This design was run with a modified .lib file in place of the original IHP SG13G2 PDK's. Gate delays, capacitances and power were changed (see the excerpt below), so these are not the results of the original IHP SG13G2. The PDK's .lef, .gds and wire RC files are unchanged.

## config.mk

```make
export PLATFORM = ihp-sg13g2
export DESIGN_NAME = muldiv_unit
export DESIGN_NICKNAME = d
export VERILOG_FILES = /design/src/rtl/muldiv_pkg.sv /design/src/rtl/muldiv_negate.sv /design/src/rtl/muldiv_unit.sv
export SDC_FILE = /design/constraint.sdc
export NUM_CORES = 1
export LEC_CHECK = 0
export ABC_AREA = 1
export BUFFER_PORTS_ARGS = -buffer_cell sg13g2_buf_2
export CAP_MARGIN = 20
export CELL_PAD_IN_SITES_DETAIL_PLACEMENT = 1
export CELL_PAD_IN_SITES_GLOBAL_PLACEMENT = 2
export CORE_ASPECT_RATIO = 1.2
export CORE_MARGIN = 22
export CORE_UTILIZATION = 37
export CTS_CLUSTER_SIZE = 6
export DETAILED_ROUTE_END_ITERATION = 10
export GPL_ROUTABILITY_DRIVEN = 0
export LIB_FILES = /design/modified/sg13g2_stdcell_typ_1p20V_25C.lib
export PLACE_DENSITY = 0.9
export SLEW_MARGIN = 25
export SYNTH_ARGS = -nofsm -noshare
export SYNTH_HDL_FRONTEND = slang
export SYNTH_SLANG_ARGS = --single-unit
```

## constraint.sdc

```tcl
create_clock -name clk -period 4.9 [get_ports clk]
set_input_delay 0.245 -clock clk [delete_from_list [all_inputs] [get_ports clk]]
set_output_delay 0.245 -clock clk [all_outputs]
set_load 0.02 [all_outputs]
```

## src/rtl/muldiv_pkg.sv

```systemverilog
// Shared constants and types for the iterative RV32M multiply/divide unit.
package muldiv_pkg;

  localparam int XLEN  = 32;
  localparam int CNT_W = 5;

  localparam logic [2:0] F3_MUL    = 3'b000;
  localparam logic [2:0] F3_MULH   = 3'b001;
  localparam logic [2:0] F3_MULHSU = 3'b010;
  localparam logic [2:0] F3_MULHU  = 3'b011;
  localparam logic [2:0] F3_DIV    = 3'b100;
  localparam logic [2:0] F3_DIVU   = 3'b101;
  localparam logic [2:0] F3_REM    = 3'b110;
  localparam logic [2:0] F3_REMU   = 3'b111;

  localparam logic [XLEN-1:0]  ALL_ONES = 32'hFFFF_FFFF;
  localparam logic [XLEN-1:0]  INT_MIN  = 32'h8000_0000;
  localparam logic [CNT_W-1:0] CNT_INIT = 5'd31;

  typedef enum logic [1:0] {
    IDLE = 2'd0,
    CALC = 2'd1,
    FIX  = 2'd2
  } state_e;

endpackage

```

## src/rtl/muldiv_negate.sv

```systemverilog
// Conditional two's-complement of a W-bit vector (pure combinational).
module muldiv_negate #(
  parameter int W = 32
) (
  input  logic [W-1:0] val_i,
  input  logic         neg_i,
  output logic [W-1:0] res_o
);

  // Negate only when requested.
  always_comb begin
    if (neg_i) begin
      res_o = ~val_i + {{(W-1){1'b0}}, 1'b1};
    end else begin
      res_o = val_i;
    end
  end

endmodule

```

## src/rtl/muldiv_unit.sv

```systemverilog
// Iterative RV32M unit: shift-add multiply / restoring divide on operand
// magnitudes, XLEN iterations, sign fix-up in a final FIX cycle.
module muldiv_unit
  import muldiv_pkg::*;
(
  input  logic            clk,
  input  logic            rst_n,
  input  logic            start,
  input  logic [2:0]      funct3,
  input  logic [XLEN-1:0] op_a,
  input  logic [XLEN-1:0] op_b,
  input  logic            flush,
  output logic            busy,
  output logic            done,
  output logic [XLEN-1:0] result
);

  state_e              state_q;
  logic [CNT_W-1:0]    cnt_q;
  logic [2:0]          f3_q;
  logic [XLEN-1:0]     b_q;
  logic [2*XLEN-1:0]   acc_q, acc_d;
  logic                res_neg_q, div_zero_q, ovf_q;
  logic                busy_q, done_q;
  logic [XLEN-1:0]     result_q, result_d;

  logic                a_signed_s, b_signed_s, a_neg_s, b_neg_s;
  logic [XLEN-1:0]     a_abs_s, b_abs_s;
  logic [XLEN:0]       mul_sum_s, div_shift_s, div_diff_s;
  logic [2*XLEN-1:0]   fix_val_s, fix_neg_s;

  // Operand signedness for the incoming op; MUL is sign-agnostic in its low word.
  always_comb begin
    case (funct3)
      F3_MULH, F3_DIV, F3_REM: begin a_signed_s = 1'b1; b_signed_s = 1'b1; end
      F3_MULHSU:               begin a_signed_s = 1'b1; b_signed_s = 1'b0; end
      default:                 begin a_signed_s = 1'b0; b_signed_s = 1'b0; end
    endcase
  end

  assign a_neg_s = a_signed_s & op_a[XLEN-1];
  assign b_neg_s = b_signed_s & op_b[XLEN-1];

  muldiv_negate #(.W(XLEN)) u_abs_a (.val_i(op_a), .neg_i(a_neg_s), .res_o(a_abs_s));
  muldiv_negate #(.W(XLEN)) u_abs_b (.val_i(op_b), .neg_i(b_neg_s), .res_o(b_abs_s));

  assign mul_sum_s   = {1'b0, acc_q[2*XLEN-1:XLEN]} + {1'b0, b_q};
  assign div_shift_s = {acc_q[2*XLEN-1:XLEN], acc_q[XLEN-1]};
  assign div_diff_s  = div_shift_s - {1'b0, b_q};

  // One iteration: acc = {hi: partial product / remainder, lo: multiplier / dividend->quotient}.
  always_comb begin
    if (f3_q[2]) begin
      if (!div_diff_s[XLEN]) begin
        acc_d = {div_diff_s[XLEN-1:0], acc_q[XLEN-2:0], 1'b1};
      end else begin
        acc_d = {div_shift_s[XLEN-1:0], acc_q[XLEN-2:0], 1'b0};
      end
    end else begin
      if (acc_q[0]) begin
        acc_d = {mul_sum_s, acc_q[XLEN-1:1]};
      end else begin
        acc_d = {1'b0, acc_q[2*XLEN-1:1]};
      end
    end
  end

  // Zero-extended 32-bit div values negate identically in the low word.
  always_comb begin
    if (!f3_q[2]) begin
      fix_val_s = acc_q;
    end else if (f3_q[1]) begin
      fix_val_s = {{XLEN{1'b0}}, acc_q[2*XLEN-1:XLEN]};
    end else begin
      fix_val_s = {{XLEN{1'b0}}, acc_q[XLEN-1:0]};
    end
  end

  muldiv_negate #(.W(2*XLEN)) u_fix (.val_i(fix_val_s), .neg_i(res_neg_q), .res_o(fix_neg_s));

  // Final result selection including the architectural special cases.
  always_comb begin
    case (f3_q)
      F3_MUL: result_d = fix_neg_s[XLEN-1:0];
      F3_MULH, F3_MULHSU, F3_MULHU: result_d = fix_neg_s[2*XLEN-1:XLEN];
      F3_DIV, F3_DIVU: begin
        if (div_zero_q) begin
          result_d = ALL_ONES;
        end else if (ovf_q) begin
          result_d = INT_MIN;
        end else begin
          result_d = fix_neg_s[XLEN-1:0];
        end
      end
      default: result_d = fix_neg_s[XLEN-1:0];
    endcase
  end

  // Control FSM and datapath registers.
  always_ff @(posedge clk or negedge rst_n) begin
    if (!rst_n) begin
      state_q    <= IDLE;
      cnt_q      <= {CNT_W{1'b0}};
      f3_q       <= 3'b000;
      b_q        <= {XLEN{1'b0}};
      acc_q      <= {(2*XLEN){1'b0}};
      res_neg_q  <= 1'b0;
      div_zero_q <= 1'b0;
      ovf_q      <= 1'b0;
      busy_q     <= 1'b0;
      done_q     <= 1'b0;
      result_q   <= {XLEN{1'b0}};
    end else begin
      done_q <= 1'b0;
      case (state_q)
        IDLE: begin
          if (start && !flush) begin
            state_q    <= CALC;
            busy_q     <= 1'b1;
            cnt_q      <= CNT_INIT;
            f3_q       <= funct3;
            b_q        <= b_abs_s;
            acc_q      <= {{XLEN{1'b0}}, a_abs_s};
            res_neg_q  <= (funct3[2] && funct3[1]) ? a_neg_s : (a_neg_s ^ b_neg_s);
            div_zero_q <= (op_b == {XLEN{1'b0}});
            ovf_q      <= (funct3 == F3_DIV) && (op_a == INT_MIN) && (op_b == ALL_ONES);
          end
        end
        CALC: begin
          if (flush) begin
            state_q <= IDLE;
            busy_q  <= 1'b0;
          end else begin
            acc_q <= acc_d;
            cnt_q <= cnt_q - 5'd1;
            if (cnt_q == 5'd0) begin
              state_q <= FIX;
            end
          end
        end
        FIX: begin
          state_q <= IDLE;
          busy_q  <= 1'b0;
          if (!flush) begin
            result_q <= result_d;
            done_q   <= 1'b1;
          end
        end
        default: begin
          state_q <= IDLE;
          busy_q  <= 1'b0;
        end
      endcase
    end
  end

  assign busy   = busy_q;
  assign done   = done_q;
  assign result = result_q;

endmodule

```

## ihp-sg13g2_excerpts/config.mk

```make
# From ihp-sg13g2/config.mk (excerpt)
# The design's config.mk overrides what is set with ?=.
export DONT_USE_CELLS += \
sg13g2_lgcp_1 \
sg13g2_sighold \
sg13g2_slgcp_1 \
sg13g2_dfrbp_2
export IO_PLACER_V ?= Metal2
export IO_PLACER_H ?= Metal3
export MIN_ROUTING_LAYER    ?= Metal2
export MAX_ROUTING_LAYER    ?= Metal5
```

## ihp-sg13g2_excerpts/tech.lef

```lef
# From ihp-sg13g2/lef/sg13g2_tech.lef (excerpt)
LAYER Metal2
  TYPE ROUTING ;
  DIRECTION VERTICAL ;
  PITCH 0.48 ;
  WIDTH 0.20 ;
END Metal2
LAYER Metal3
  TYPE ROUTING ;
  DIRECTION HORIZONTAL ;
  PITCH 0.42 ;
  WIDTH 0.20 ;
END Metal3
LAYER Metal4
  TYPE ROUTING ;
  DIRECTION VERTICAL ;
  PITCH 0.48 ;
  WIDTH 0.20 ;
END Metal4
LAYER Metal5
  TYPE ROUTING ;
  DIRECTION HORIZONTAL ;
  PITCH 0.42 ;
  WIDTH 0.20 ;
END Metal5
# From ihp-sg13g2/lef/sg13g2_stdcell.lef (excerpt)
SITE CoreSite
  CLASS CORE ;
  SIZE 0.48 BY 3.78 ;
END CoreSite
```

## ihp-sg13g2_excerpts/setRC.tcl

```tcl
# From ihp-sg13g2/setRC.tcl (excerpt)
# kohm/um and pF/um, for estimates until the routed wires are extracted.
set_layer_rc -layer Metal2 -resistance 2.53519E-03 -capacitance 1.69121E-04
set_layer_rc -layer Metal3 -resistance 1.54329E-03 -capacitance 1.82832E-04
set_layer_rc -layer Metal4 -resistance 6.31424E-04 -capacitance 1.66454E-04
set_layer_rc -layer Metal5 -resistance 6.84051E-04 -capacitance 8.57431E-05
set_wire_rc -signal -resistance 2.07259E-03 -capacitance 1.73072E-04
set_wire_rc -clock -resistance 2.48603E-03 -capacitance 1.44812E-04
```

## ihp-sg13g2_excerpts/modified/cells.lib

```liberty
/* Modified .lib (not the original IHP SG13G2 values) */
/* Excerpt of the modified library that the flow read. Cells: for some kinds of gate, the type with
   the most instances after synthesis. It also covers part of the worst setup path after synthesis.
   Some of that path's arcs have their delay table, with only the index points near the path's slews
   and loads. Of an arc's conditions, only those that set its delay on the path are kept. The other
   tables are samples, cut to their first index points. Everything else is left out. */
/* /design/modified/sg13g2_stdcell_typ_1p20V_25C.lib (modified) */
library (sg13g2_stdcell_typ_1p20V_25C) {
  delay_model : table_lookup;
  capacitive_load_unit (1,pf);
  leakage_power_unit : "1pW";
  time_unit : "1ns";
  voltage_unit : "1V";
  input_threshold_pct_fall : 50;
  input_threshold_pct_rise : 50;
  nom_voltage : 1.2;
  output_threshold_pct_fall : 50;
  output_threshold_pct_rise : 50;
  slew_lower_threshold_pct_fall : 20;
  slew_lower_threshold_pct_rise : 20;
  slew_upper_threshold_pct_fall : 80;
  slew_upper_threshold_pct_rise : 80;
  power_lut_template (POWER_7x7ds1) {
    variable_1 : input_transition_time;
    variable_2 : total_output_net_capacitance;
  }
  lu_table_template (TIMING_DELAY_7x7ds1) {
    variable_1 : input_net_transition;
    variable_2 : total_output_net_capacitance;
  }
  power_lut_template (passive_POWER_7x1ds1) {
    variable_1 : input_transition_time;
  }
  cell (sg13g2_a21oi_1) {
    area : 9.072;
    cell_leakage_power : 57.2385;
    pin (Y) {
      direction : "output";
      function : "!((A1*A2)+B1)";
      internal_power () {
        related_pin : "B1";
        rise_power (POWER_7x7ds1) {
          index_1 ("0.0186, 0.0966, 0.174");
          index_2 ("0.001, 0.0234");
          values ( \
            "0.00180792, 0.00216864", \
            "0.00176, 0.00196801", \
            "0.00188415, 0.00190629" \
          );
        }
      }
    }
    pin (A1) {
      direction : "input";
      capacitance : 0.00424963;
      rise_capacitance : 0.00421015;
      fall_capacitance : 0.00428911;
    }
    pin (A2) {
      direction : "input";
      capacitance : 0.00429978;
      rise_capacitance : 0.00436511;
      fall_capacitance : 0.00423446;
    }
    pin (B1) {
      direction : "input";
      capacitance : 0.00405839;
      rise_capacitance : 0.00415781;
      fall_capacitance : 0.00395898;
    }
  }
  cell (sg13g2_a22oi_1) {
    area : 10.8486;
    pin (Y) {
      direction : "output";
      function : "!((A1*A2)+(B1*B2))";
      timing () {
        related_pin : "B2";
        timing_sense : negative_unate;
        timing_type : combinational;
        when : "(A1 * !A2)";
        cell_rise (TIMING_DELAY_7x7ds1) {
          index_1 ("0.0186, 0.0966");
          index_2 ("0.001, 0.0234, 0.039");
          values ( \
            "0.0405677, 0.150472, 0.225211", \
            "0.0636762, 0.179822, 0.25485" \
          );
        }
      }
    }
    pin (A1) {
      direction : "input";
      capacitance : 0.00437609;
      rise_capacitance : 0.0043436;
      fall_capacitance : 0.00440858;
    }
    pin (A2) {
      direction : "input";
      capacitance : 0.00436492;
      rise_capacitance : 0.00443735;
      fall_capacitance : 0.00429251;
    }
    pin (B1) {
      direction : "input";
      capacitance : 0.0042834;
      rise_capacitance : 0.00447682;
      fall_capacitance : 0.00408999;
    }
    pin (B2) {
      direction : "input";
      capacitance : 0.0042517;
      rise_capacitance : 0.00434109;
      fall_capacitance : 0.00416232;
    }
  }
  cell (sg13g2_and2_1) {
    area : 9.072;
    cell_leakage_power : 92.1987;
    pin (X) {
      direction : "output";
      function : "(A*B)";
      timing () {
        related_pin : "A";
        timing_sense : positive_unate;
        timing_type : combinational;
        cell_rise (TIMING_DELAY_7x7ds1) {
          index_1 ("0.0186, 0.0966");
          index_2 ("0.001, 0.0234, 0.039");
          values ( \
            "0.0835348, 0.170203, 0.225269", \
            "0.124094, 0.211989, 0.266959" \
          );
        }
      }
    }
    pin (A) {
      direction : "input";
      capacitance : 0.00300022;
      rise_capacitance : 0.00300236;
      fall_capacitance : 0.00299807;
    }
    pin (B) {
      direction : "input";
      capacitance : 0.00299262;
      rise_capacitance : 0.00305561;
      fall_capacitance : 0.00292963;
    }
  }
  cell (sg13g2_buf_1) {
    area : 7.2576;
    cell_leakage_power : 57.3648;
    pin (X) {
      direction : "output";
      function : "A";
    }
    pin (A) {
      direction : "input";
      capacitance : 0.00339508;
      rise_capacitance : 0.0034391;
      fall_capacitance : 0.00335108;
    }
  }
  cell (sg13g2_buf_8) {
    area : 23.5872;
    pin (X) {
      direction : "output";
      function : "A";
      timing () {
        related_pin : "A";
        timing_sense : positive_unate;
        timing_type : combinational;
        cell_rise (TIMING_DELAY_7x7ds1) {
          index_1 ("0.0186, 0.0966");
          index_2 ("0.001, 0.1872");
          values ( \
            "0.0748663, 0.172473", \
            "0.125529, 0.224711" \
          );
        }
      }
    }
    pin (A) {
      direction : "input";
      capacitance : 0.0128487;
      rise_capacitance : 0.0130633;
      fall_capacitance : 0.0126341;
    }
  }
  cell (sg13g2_dfrbpq_1) {
    area : 48.9888;
    cell_leakage_power : 275.679;
    pin (Q) {
      direction : "output";
      function : "IQ";
      timing () {
        related_pin : "CLK";
        timing_sense : non_unate;
        timing_type : rising_edge;
        cell_rise (TIMING_DELAY_7x7ds1) {
          index_1 ("0.0186, 0.0966");
          index_2 ("0.001, 0.0234, 0.039");
          values ( \
            "0.229779, 0.325687, 0.389362", \
            "0.285008, 0.381762, 0.445607" \
          );
        }
      }
    }
    pin (CLK) {
      direction : "input";
      capacitance : 0.00329592;
      rise_capacitance : 0.00353353;
      fall_capacitance : 0.00301871;
      internal_power () {
        rise_power (passive_POWER_7x1ds1) {
          index_1 ("0.0186, 0.0966, 0.174");
          values ( \
            "0.0122619, 0.0118332, 0.0118625" \
          );
        }
      }
    }
    pin (D) {
      direction : "input";
      capacitance : 0.00168935;
      rise_capacitance : 0.00167734;
      fall_capacitance : 0.00170137;
    }
    pin (RESET_B) {
      direction : "input";
      capacitance : 0.00605313;
      rise_capacitance : 0.00606494;
      fall_capacitance : 0.00604327;
    }
    ff (IQ,IQN) {
      clear : "RESET_B'";
      clocked_on : "CLK";
      next_state : "D";
    }
  }
  cell (sg13g2_inv_1) {
    area : 5.4432;
    cell_leakage_power : 47.2524;
    pin (Y) {
      direction : "output";
      function : "!(A)";
      timing () {
        related_pin : "A";
        timing_sense : negative_unate;
        timing_type : combinational;
        cell_rise (TIMING_DELAY_7x7ds1) {
          index_1 ("0.0186, 0.0966, 0.174");
          index_2 ("0.001, 0.0234");
          values ( \
            "0.0172743, 0.0713134", \
            "0.0334601, 0.106998", \
            "0.0415458, 0.135265" \
          );
        }
      }
    }
    pin (A) {
      direction : "input";
      capacitance : 0.00375636;
      rise_capacitance : 0.00382415;
      fall_capacitance : 0.00368858;
    }
  }
  cell (sg13g2_nand2_1) {
    area : 7.2576;
    cell_leakage_power : 61.7467;
    pin (Y) {
      direction : "output";
      function : "!(A*B)";
      internal_power () {
        related_pin : "B";
        rise_power (POWER_7x7ds1) {
          index_1 ("0.0186, 0.0966, 0.174");
          index_2 ("0.001, 0.0234, 0.039");
          values ( \
            "0.00222505, 0.00239335, 0.00236519", \
            "0.00205104, 0.00223807, 0.002244", \
            "0.00218375, 0.00216773, 0.00221006" \
          );
        }
      }
    }
    pin (A) {
      direction : "input";
      capacitance : 0.00300137;
      rise_capacitance : 0.00304475;
      fall_capacitance : 0.00295799;
    }
    pin (B) {
      direction : "input";
      capacitance : 0.00309724;
      rise_capacitance : 0.00321987;
      fall_capacitance : 0.00297461;
    }
  }
  cell (sg13g2_nand4_1) {
    area : 10.8864;
    pin (Y) {
      direction : "output";
      function : "!(A*B*C*D)";
      timing () {
        related_pin : "A";
        timing_sense : negative_unate;
        timing_type : combinational;
        cell_fall (TIMING_DELAY_7x7ds1) {
          index_1 ("0.0186, 0.0966");
          index_2 ("0.001, 0.0234");
          values ( \
            "0.0685706, 0.283452", \
            "0.0999406, 0.323401" \
          );
        }
      }
    }
    pin (A) {
      direction : "input";
      capacitance : 0.00298587;
      rise_capacitance : 0.00301857;
      fall_capacitance : 0.00295316;
    }
    pin (B) {
      direction : "input";
      capacitance : 0.00313075;
      rise_capacitance : 0.00323126;
      fall_capacitance : 0.00303024;
    }
    pin (C) {
      direction : "input";
      capacitance : 0.00315023;
      rise_capacitance : 0.00326396;
      fall_capacitance : 0.00303651;
    }
    pin (D) {
      direction : "input";
      capacitance : 0.00311931;
      rise_capacitance : 0.00324612;
      fall_capacitance : 0.00299252;
    }
  }
  cell (sg13g2_nor2_1) {
    area : 7.2576;
    cell_leakage_power : 53.071;
    pin (Y) {
      direction : "output";
      function : "!(A+B)";
    }
    pin (A) {
      direction : "input";
      capacitance : 0.00319271;
      rise_capacitance : 0.00316279;
      fall_capacitance : 0.00322264;
    }
    pin (B) {
      direction : "input";
      capacitance : 0.00306501;
      rise_capacitance : 0.00314241;
      fall_capacitance : 0.00298761;
    }
  }
  cell (sg13g2_nor2_2) {
    area : 10.8864;
    pin (Y) {
      direction : "output";
      function : "!(A+B)";
      timing () {
        related_pin : "B";
        timing_sense : negative_unate;
        timing_type : combinational;
        cell_rise (TIMING_DELAY_7x7ds1) {
          index_1 ("0.0186, 0.0966, 0.174");
          index_2 ("0.001, 0.0234, 0.039");
          values ( \
            "0.050008, 0.159901, 0.23341", \
            "0.0830517, 0.21452, 0.289679", \
            "0.100055, 0.260197, 0.342004" \
          );
        }
      }
    }
    pin (A) {
      direction : "input";
      capacitance : 0.00609349;
      rise_capacitance : 0.00604548;
      fall_capacitance : 0.00614149;
    }
    pin (B) {
      direction : "input";
      capacitance : 0.00588454;
      rise_capacitance : 0.00603868;
      fall_capacitance : 0.00573039;
    }
  }
  cell (sg13g2_o21ai_1) {
    area : 9.072;
    cell_leakage_power : 121.574;
    pin (Y) {
      direction : "output";
      function : "!((A1+A2)*B1)";
      timing () {
        related_pin : "A2";
        timing_sense : negative_unate;
        timing_type : combinational;
        cell_rise (TIMING_DELAY_7x7ds1) {
          index_1 ("0.174, 0.3294");
          index_2 ("0.001, 0.0234, 0.039");
          values ( \
            "0.0998586, 0.263851, 0.36336", \
            "0.12726, 0.323373, 0.428746" \
          );
        }
      }
    }
    pin (A1) {
      direction : "input";
      capacitance : 0.00357384;
      rise_capacitance : 0.00367203;
      fall_capacitance : 0.00347566;
    }
    pin (A2) {
      direction : "input";
      capacitance : 0.00354104;
      rise_capacitance : 0.00373919;
      fall_capacitance : 0.00334288;
    }
    pin (B1) {
      direction : "input";
      capacitance : 0.00340221;
      rise_capacitance : 0.0034976;
      fall_capacitance : 0.00330682;
    }
  }
  cell (sg13g2_or2_1) {
    area : 9.072;
    cell_leakage_power : 57.4475;
    pin (X) {
      direction : "output";
      function : "(A+B)";
      timing () {
        related_pin : "A";
        timing_sense : positive_unate;
        timing_type : combinational;
        cell_rise (TIMING_DELAY_7x7ds1) {
          index_1 ("0.0186, 0.0966");
          index_2 ("0.001, 0.0234");
          values ( \
            "0.0580577, 0.126011", \
            "0.0963363, 0.164829" \
          );
        }
      }
    }
    pin (A) {
      direction : "input";
      capacitance : 0.00286375;
      rise_capacitance : 0.00285279;
      fall_capacitance : 0.0028747;
    }
    pin (B) {
      direction : "input";
      capacitance : 0.00266466;
      rise_capacitance : 0.00272479;
      fall_capacitance : 0.00260451;
    }
  }
  cell (sg13g2_xnor2_1) {
    area : 14.5152;
    cell_leakage_power : 122.703;
    pin (Y) {
      direction : "output";
      function : "!(A^B)";
      timing () {
        related_pin : "B";
        timing_sense : non_unate;
        timing_type : combinational;
        cell_rise (TIMING_DELAY_7x7ds1) {
          index_1 ("0.0186, 0.0966");
          index_2 ("0.001, 0.0234");
          values ( \
            "0.040069, 0.153178", \
            "0.0641232, 0.18379" \
          );
        }
      }
    }
    pin (A) {
      direction : "input";
      capacitance : 0.00601532;
      rise_capacitance : 0.00605083;
      fall_capacitance : 0.0059798;
    }
    pin (B) {
      direction : "input";
      capacitance : 0.00544449;
      rise_capacitance : 0.00546728;
      fall_capacitance : 0.0054217;
    }
  }
}
```

# results with the modified .lib
==> After elaboration in Yosys (flattened, before gate mapping) <==
Index checks and enable logic that the tools add are counted.
{ "word_totals": {"ff_bits": 143, "out_inout_bits": 34, "word_cells": 88, "inputBits": 71} }
{ "classes": {"mux": 29, "n_eq_ne": 17, "bitwise": 7, "reduce_logical": 18, "add_sub_neg": 6} }
{ "op_table": {"columns": ["operator", "n"], "rows": [
  ["$mux W64", 7],
  ["$mux W32", 5],
  ["$pmux W64 S2", 1],
  ["$add A32 B1 Y32 const B", 2],
  ["$add A64 B1 Y64 const B", 1],
  ["$eq A32 B32 Y1 const B", 2],
  ["$not A32 Y32", 2],
  ["$not A64 Y64", 1],
  ["$pmux W32 S2", 1],
  ["$add A32 B32 Y33", 1],
  ["$sub A33 B32 Y33", 1],
  ["$logic_not A32 Y1", 1],
  ["$eq A3 B3 Y1 const B", 4],
  ["$mux W5", 2],
  ["$pmux W5 S2", 1],
  ["$eq A3 B2 Y1 const B", 3],
  ["$reduce_and A2 Y1", 4],
  ["$mux W1", 7],
  ["$eq A3 B1 Y1 const B", 2],
  ["$mux W2", 3],
  ["$ne A2 B2 Y1 const B", 3],
  ["$reduce_or A3 Y1", 2],
  ["$logic_not A5 Y1", 1],
  ["$sub A5 B1 Y5 const B", 1],
  ["other kinds (15)", 19]
]} }

==> Depth between registers and ports, before layout <==
{ "logic_depth": {"depth_word": 8, "ltp_mapped": 58, "depth_no_buf": 58} }

==> Cells and area by module <==
A second synthesis with hierarchy kept.
{ "unflattened": {"hier_cells": 2103, "area_unflattened_um2": 24173.3} }
{ "modules_own_cells": {"columns": ["mod", "n_inst", "cells_each", "area_each_um2", "seq_area_each_um2"], "rows": [
  ["muldiv_unit", 1, 1576, 19227.3, 7005.4],
  ["muldiv_negate (u_fix)", 1, 267, 2522.0, 0.0],
  ["muldiv_negate (u_abs_a ...)", 2, 130, 1212.0, 0.0]
]} }

==> Worst setup path before layout <==
No wires, ideal clock.
{ "synth_path": {"path_kind": "reg2reg", "from": "register f3_q[2]", "to": "register result_q[30] (netlist: result[30])", "path_buffers": 2, "setup_ps": 186, "setup_slack_ps": 432, "period_less_slack_ps": 4468, "path_stages_with_launch": 45, "required_ps": 4714, "t_arrival_ps": 4283, "cell_sequence": "dfrbpq_1 -> buf_8 -> nand2_2 -> inv_4 -> nor2_2 -> inv_1 -> o21ai_1 -> nor2_2 -> nand2_2 -> inv_2 -> nand3_1 -> nor2_2 -> nand2_2 -> inv_2 -> nand2_2 -> inv_2 -> nand2b_2 -> nor2_2 -> [... 9 more ...] -> nand2_2 -> nor2_2 -> nand2_2 -> inv_4 -> nand2_2 -> a21oi_2 -> nand2_2 -> inv_4 -> nand2_2 -> inv_2 -> nand2_2 -> inv_4 -> nand4_1 -> o21ai_1 -> nand2_1 -> xnor2_1 -> nand2_1 -> a22oi_1"} }
{ "synth_between": {"elab_chain_len": 7, "word_cells_on_any_way": 14, "classes_between": "1 x add/sub; 5 x eq/ne; 5 x mux; 1 x bitwise; 2 x reduce/logical"} }
{ "synth_lines": {"columns": ["element", "line", "rtl"], "rows": [
  ["start, declared", "muldiv_unit.sv:20", "logic [2:0] f3_q;"],
  ["start signal, assigned", "muldiv_unit.sv:121", "f3_q <= funct3;"],
  ["$mux W64", "muldiv_unit.sv:70", "if (!f3_q[2]) begin"],
  ["$not A64 Y64", "muldiv_negate.sv:13", "res_o = ~val_i + {{(W-1){1'b0}}, 1'b1};"],
  ["$add A64 B1 Y64", "muldiv_negate.sv:13", null],
  ["$mux W64", "muldiv_negate.sv:12", "if (neg_i) begin"],
  ["$mux W32", "muldiv_unit.sv:89", "end else if (ovf_q) begin"],
  ["$mux W32", "muldiv_unit.sv:87", "if (div_zero_q) begin"],
  ["$pmux W32 S2 (*)", "muldiv_unit.sv:83", "case (f3_q)"],
  ["end signal, assigned", "muldiv_unit.sv:112", "result_q <= {XLEN{1'b0}};"],
  ["end signal, assigned", "muldiv_unit.sv:145", "result_q <= result_d;"],
  ["end, declared", "muldiv_unit.sv:25", "logic [XLEN-1:0] result_q, result_d;"]
]} }
Every way passes the cells marked *; elsewhere a longest branch is shown, timed or not.
A chain may end at the register's enable or synchronous reset.

==> Final worst setup path <==
{ "layout_path": {"from": "register f3_q[1]", "to": "register result_q[8] (netlist: result[8])"} }
{ "layout_between": {"elab_chain_len": 8, "word_cells_on_any_way": 15, "classes_between": "1 x add/sub; 5 x eq/ne; 6 x mux; 1 x bitwise; 2 x reduce/logical"} }
{ "layout_lines": {"columns": ["element", "line", "rtl"], "rows": [
  ["$mux W32", "muldiv_unit.sv:72", "end else if (f3_q[1]) begin"],
  ["$mux W64", "muldiv_unit.sv:70", null],
  ["$not A64 Y64", "muldiv_negate.sv:13", null],
  ["$add A64 B1 Y64", "muldiv_negate.sv:13", null],
  ["$mux W64", "muldiv_negate.sv:12", null],
  ["$mux W32", "muldiv_unit.sv:89", null],
  ["$mux W32", "muldiv_unit.sv:87", null],
  ["$pmux W32 S2 (*)", "muldiv_unit.sv:83", null]
]} }
Marked as above.

==> The excerpt's cells in the synthesized netlist <==
{ "synth_cells_by_type": {"columns": ["cell_type", "n", "total_area_um2"], "rows": [
  ["nand2_1", 398, 2888.5],
  ["inv_1", 373, 2030.3],
  ["a21oi_1", 260, 2358.7],
  ["o21ai_1", 220, 1995.8],
  ["dfrbpq_1", 143, 7005.4],
  ["buf_1", 133, 965.3],
  ["a22oi_1", 111, 1204.2],
  ["nor2_1", 109, 791.1],
  ["xnor2_1", 108, 1567.6],
  ["and2_1", 26, 235.9],
  ["nand4_1", 8, 87.1],
  ["nor2_2", 8, 87.1],
  ["or2_1", 5, 45.4],
  ["buf_8", 1, 23.6],
  ["types not in the excerpt (17)", 217, 2329.7],
  ["total", 2120, 23615.7]
]} }

==> Slew, load and delay along the worst setup path after synthesis <==
No wires, ideal clock.
{ "synth_launch": {"path_kind": "reg2reg", "launch_clk_at_ns": 0.0000} }
{ "synth_path_arcs": {"columns": ["cell_type", "arc", "edges", "input_slew_ns", "fanout", "output_load_pF", "cell_delay_ns", "out_arrival_ns"], "rows": [
  ["dfrbpq_1", "CLK to Q", "rise to rise", 0.0000, 1, 0.0131, 0.2682, 0.2682],
  ["buf_8", "A to X", "rise to rise", 0.0933, 4, 0.0172, 0.1320, 0.4002],
  ["nand2_2", "B to Y", "rise to fall", 0.0344, 2, 0.0178, 0.0910, 0.4912],
  ["inv_4", "A to Y", "fall to rise", 0.0903, 9, 0.0329, 0.0522, 0.5433],
  ["nor2_2", "B to Y", "rise to fall", 0.0438, 1, 0.0037, 0.0483, 0.5916],
  ["inv_1", "A to Y", "fall to rise", 0.0382, 1, 0.0035, 0.0279, 0.6195],
  ["o21ai_1", "B1 to Y", "rise to fall", 0.0222, 3, 0.0130, 0.0762, 0.6958],
  ["nor2_2", "B to Y", "fall to rise", 0.0888, 2, 0.0090, 0.1262, 0.8220],
  ["nand2_2", "A to Y", "rise to fall", 0.1071, 2, 0.0103, 0.0905, 0.9125],
  ["inv_2", "A to Y", "fall to rise", 0.0688, 2, 0.0072, 0.0331, 0.9457],
  ["nand3_1", "A to Y", "rise to fall", 0.0265, 2, 0.0087, 0.1124, 1.0581],
  ["nor2_2", "B to Y", "fall to rise", 0.1310, 3, 0.0126, 0.1650, 1.2230],
  ["[... 21 more ...]", null, null, null, null, null, null, null],
  ["nand2_2", "A to Y", "rise to fall", 0.0693, 2, 0.0174, 0.0986, 3.3707],
  ["inv_4", "A to Y", "fall to rise", 0.0844, 4, 0.0157, 0.0364, 3.4071],
  ["nand2_2", "A to Y", "rise to fall", 0.0295, 2, 0.0103, 0.0619, 3.4691],
  ["inv_2", "A to Y", "fall to rise", 0.0532, 2, 0.0096, 0.0333, 3.5024],
  ["nand2_2", "A to Y", "rise to fall", 0.0279, 3, 0.0207, 0.0897, 3.5921],
  ["inv_4", "A to Y", "fall to rise", 0.0947, 9, 0.0306, 0.0513, 3.6434],
  ["nand4_1", "A to Y", "rise to fall", 0.0426, 3, 0.0096, 0.1622, 3.8055],
  ["o21ai_1", "A2 to Y", "fall to rise", 0.1857, 3, 0.0110, 0.1762, 3.9817],
  ["nand2_1", "A to Y", "rise to fall", 0.1500, 1, 0.0054, 0.1045, 4.0862],
  ["xnor2_1", "B to Y", "fall to rise", 0.0787, 1, 0.0030, 0.0694, 4.1556],
  ["nand2_1", "A to Y", "rise to fall", 0.0554, 1, 0.0042, 0.0665, 4.2221],
  ["a22oi_1", "B2 to Y", "fall to rise", 0.0741, 1, 0.0017, 0.0605, 4.2826]
]} }
{ "synth_capture": {"t_arrival_ns": 4.2826, "required_ns": 4.7143, "setup_slack_ns": 0.4317} }

# results with the modified .lib
==> impl_metrics.toml <==
[detailed_routing]
ant_nets = 0
finalWirelength_um = 72900
drt_iter0_markers = 1162
viasPerCell = 6.25
wl_per_cell_um = 29.6
num_vias = 15400
first_pass_iters = 5
drc = 0

[sta]
fanout_violations = 1
finalSetupViolations = 14
timing.hold.ws_ps = 69.7
period_share_pct = 108
slew_headroom_pct = 82.2
fmax_ghz = 0.188
setup_ws_ps = -415
worstMarginPinSlew_ps = 446
rsz0062_at_grt = "yes"
hold_viol_final = 0
clock_skew_ps = 17.1
drv_slew = 0
fin_crit_ps = 5320

[yosys]
synth_area_leaders = "dfrbpq_1 (30%), nand2_1 (12%), a21oi_1 (10%)"
avgSynthCellArea_um2 = 11.1
synth_comb_area_leader = "compound AO/OA/AOI/OAI gates"
synth_compound_area_share_pct = 24.9
synth_cell_type_count = 31
syn_nets = 2191
synthSimpleGateAreaFrac_pct = 23.0
syn_inst = 2120
netlist_area_um2 = 23600
ys_seq_elements = 143
synth_flop_cell = "dfrbpq_1"
synthXorXnorAreaFrac_pct = 8.73
yosys.area.top_type = "dfrbpq_1"
synth_seq_area_share_pct = 29.7
synth_top_area_share_pct = 29.7
synth_mux_area_share_pct = 0
yosys_warnings = 1

[clocking]
clockBufferDepth = 3
path_clk_slew_ps = 50
clk_latency_ps = 650
cts_tree = "built"
root_buffer = "buf_8"
cts_buffers = 49
htreeDepth = 5
clock-sinks = 143

[die]
num_io_pins = 105
start_util_pct = 37.2
die_w_um = 275
rows = 73
die_area_um2 = 88100
die_h_um = 321
taps = 0
core-area_um2 = 63600

[outcome]
failed_checks = "max-fanout violations, negative setup slack"
status = "finished, violations left"

[setup_path]
reg2reg_from = "f3_q[1]"
path_max_fanout = 8
critPathKind = "register to register"
path_common_cell = "buf_1"
r2r_end = "result[8]"
critPathArrivalTime_ps = 5780
reg2reg_depth = 45
cp_slowest_cell = "dfrbpq_2"
startpoint_type = "register"
endpoint_kind = "register"
slowest_delay_ps = 300
r2r_slack_ps = -420
crit_required_ps = 5370

[global_routing]
grt_antenna_before_repair = 0
grt_max_degree = 17
grt_pass1_wl_um = 108000
grt_overflow = 0
grt_use_total_pct = 10.5
grt_pass1_vias = 14900

[place]
hpwlAfterDp_um = 57700
dp_cells = 2262
port_buffers = 104
dpl_cell_area_um2 = 24800

[layout]
multi_input_area_um2 = 13500
seqCellArea_um2 = 7020
synthToLayoutAreaGrowth_pct = 19.8
fin_nets = 2522
drive_gt1_share_pct = 9.46
fin_util_pct = 44.5
diodes = 0
stdcell_area_um2 = 28300
instances_no_fill = 2464
nFillCells = 4936

[power]
p_leak_uw = 1.13
p_comb_share_pct = 44.0
p_sw_share_pct = 40.8
pwr-share-seq_pct = 34.0
pwr-share-clk_pct = 22.0
totalPowerFinal_uw = 7900
p_int_uw = 4670
power.density_nw_per_um2 = 279
peakVddDrop_mv = 8.25
total_switching_power_uw = 3220

[run]
drv_cap = 0

[min_path]
whs_path_depth = 6
min_from = "flush"
hold_class = "input port to register"
hold_path_end = "busy"
[cells in the mapped netlist (4+ instances only)]
| cell type | number |
|---|---|
| nand4_1 | 8 |
| nor2b_1 | 5 |
| and2_1 | 26 |
| inv_2 | 5 |
| nand2_2 | 12 |
| xor2_1 | 34 |
| nand3_1 | 76 |
| or3_1 | 4 |
| nand2b_1 | 26 |
| nor4_1 | 5 |
| a21o_1 | 13 |
| dfrbpq_1 | 143 |
| nand3b_1 | 5 |
| or2_1 | 5 |
| nand2_1 | 398 |
| buf_2 | 14 |
| buf_1 | 133 |
| a221oi_1 | 9 |
| nor2_1 | 109 |
| inv_4 | 5 |
| a22oi_1 | 111 |
| a21oi_1 | 260 |
| inv_1 | 373 |
| xnor2_1 | 108 |
| nor2_2 | 8 |
| o21ai_1 | 220 |
[cells in the final DEF (no fill, tap or decap), drive strengths merged]
| cell type | count |
|---|---|
| nor3 | 1 |
| or2 | 5 |
| nand4 | 8 |
| nor2b | 5 |
| nand3b | 5 |
| inv | 383 |
| xnor2 | 108 |
| a221oi | 9 |
| nand2 | 410 |
| nand2b | 27 |
| a22oi | 111 |
| dfrbpq | 143 |
| or3 | 4 |
| nand3 | 76 |
| and2 | 26 |
| buf | 421 |
| a21oi | 261 |
| xor2 | 34 |
| a21o | 13 |
| nor4 | 5 |
| dlygate4sd3 | 72 |
| nor2 | 117 |
| o21ai | 220 |
[per-stage QoR]
step	TNS, ps	worst slack (ps)
5_1_grt	-9300	-664
6_report	-2080	-415
2_1_floorplan	0	432
3_5_place_dp	-2830	-333
4_1_cts	0	4.69
3_3_place_gp	0	40.1
[worst max-delay path, delay by kind of cell, from the launching register on]
kind / cells / cell delay, ps
flip-flops: 1 / 300
AO/OA/AOI/OAI: 3 / 310
AND/OR/NAND/NOR: 11 / 1200
buffers and inverters: 31 / 3280
[final cells by class]
cell class / count / area share [%]
inverters: 383 / 7.53
flip-flops and latches: 143 / 24.8
repair buffers: 429 / 14.4
clock buffers: 64 / 5.70
multi-input cells: 1445 / 47.6
[registers in the layout (all words and copies together), names as in the netlist]
name / count
ovf_q: 1
res_neg_q: 1
result: 32
state_q: 2
cnt_q: 5
acc_q: 64
f3_q: 3
busy: 1
done: 1
div_zero_q: 1
b_q: 32
[timing repair]
item / CTS / global route
pin swaps: 5 / 29
endpoints found under the hold margin: 74 / 0
setup endpoints to repair: 34 / 57
gates resized for setup: 5 / 51
gates cloned: 0 / 0
hold buffers: 75 / 0
setup buffers: 7 / 59
[power groups by stage]
stage	Clock [uW]	Combinational (uW)	Sequential [uW]
after floorplan	0	2370	2540
after global placement	0	3190	2690
after detailed placement	0	3260	2700
after CTS	1740	3340	2680
after global routing	1800	3790	2730
final	1740	3470	2690
[worst max path at each step]
stage / from / end / slack (ps) / cells past startpoint
6_report: f3_q[1] / result[8] / -420 / 45
5_1_grt: f3_q[1] / result[8] / -660 / 45
4_1_cts: f3_q[1] / result[31] / 5 / 41
3_5_place_dp: f3_q[1] / result[30] / -330 / 41
3_3_place_gp: acc_q[33] / acc_q[42] / 40 / 34
2_1_floorplan: f3_q[2] / result[30] / 430 / 44
[routing by layer]
layer / up-vias / GRT usage [%] / wire, um
Metal5: - / 0 / 111
Metal2: 7258 / 28.7 / 39800
Metal3: 538 / 14.5 / 27900
Metal4: 7 / 0.718 / 5080
Metal1: 7590 / - / -
[logic make-up (layout without fill, tap and decap cells)]
family / count (synthesis) / after routing
AND/OR/NAND/NOR: 689 / 689
AO/OA/AOI/OAI: 614 / 614
XOR/XNOR: 142 / 142
flip-flops: 143 / 143
buffers and inverters: 532 / 876
No activity file was read; power rests on OpenSTA's default activity.
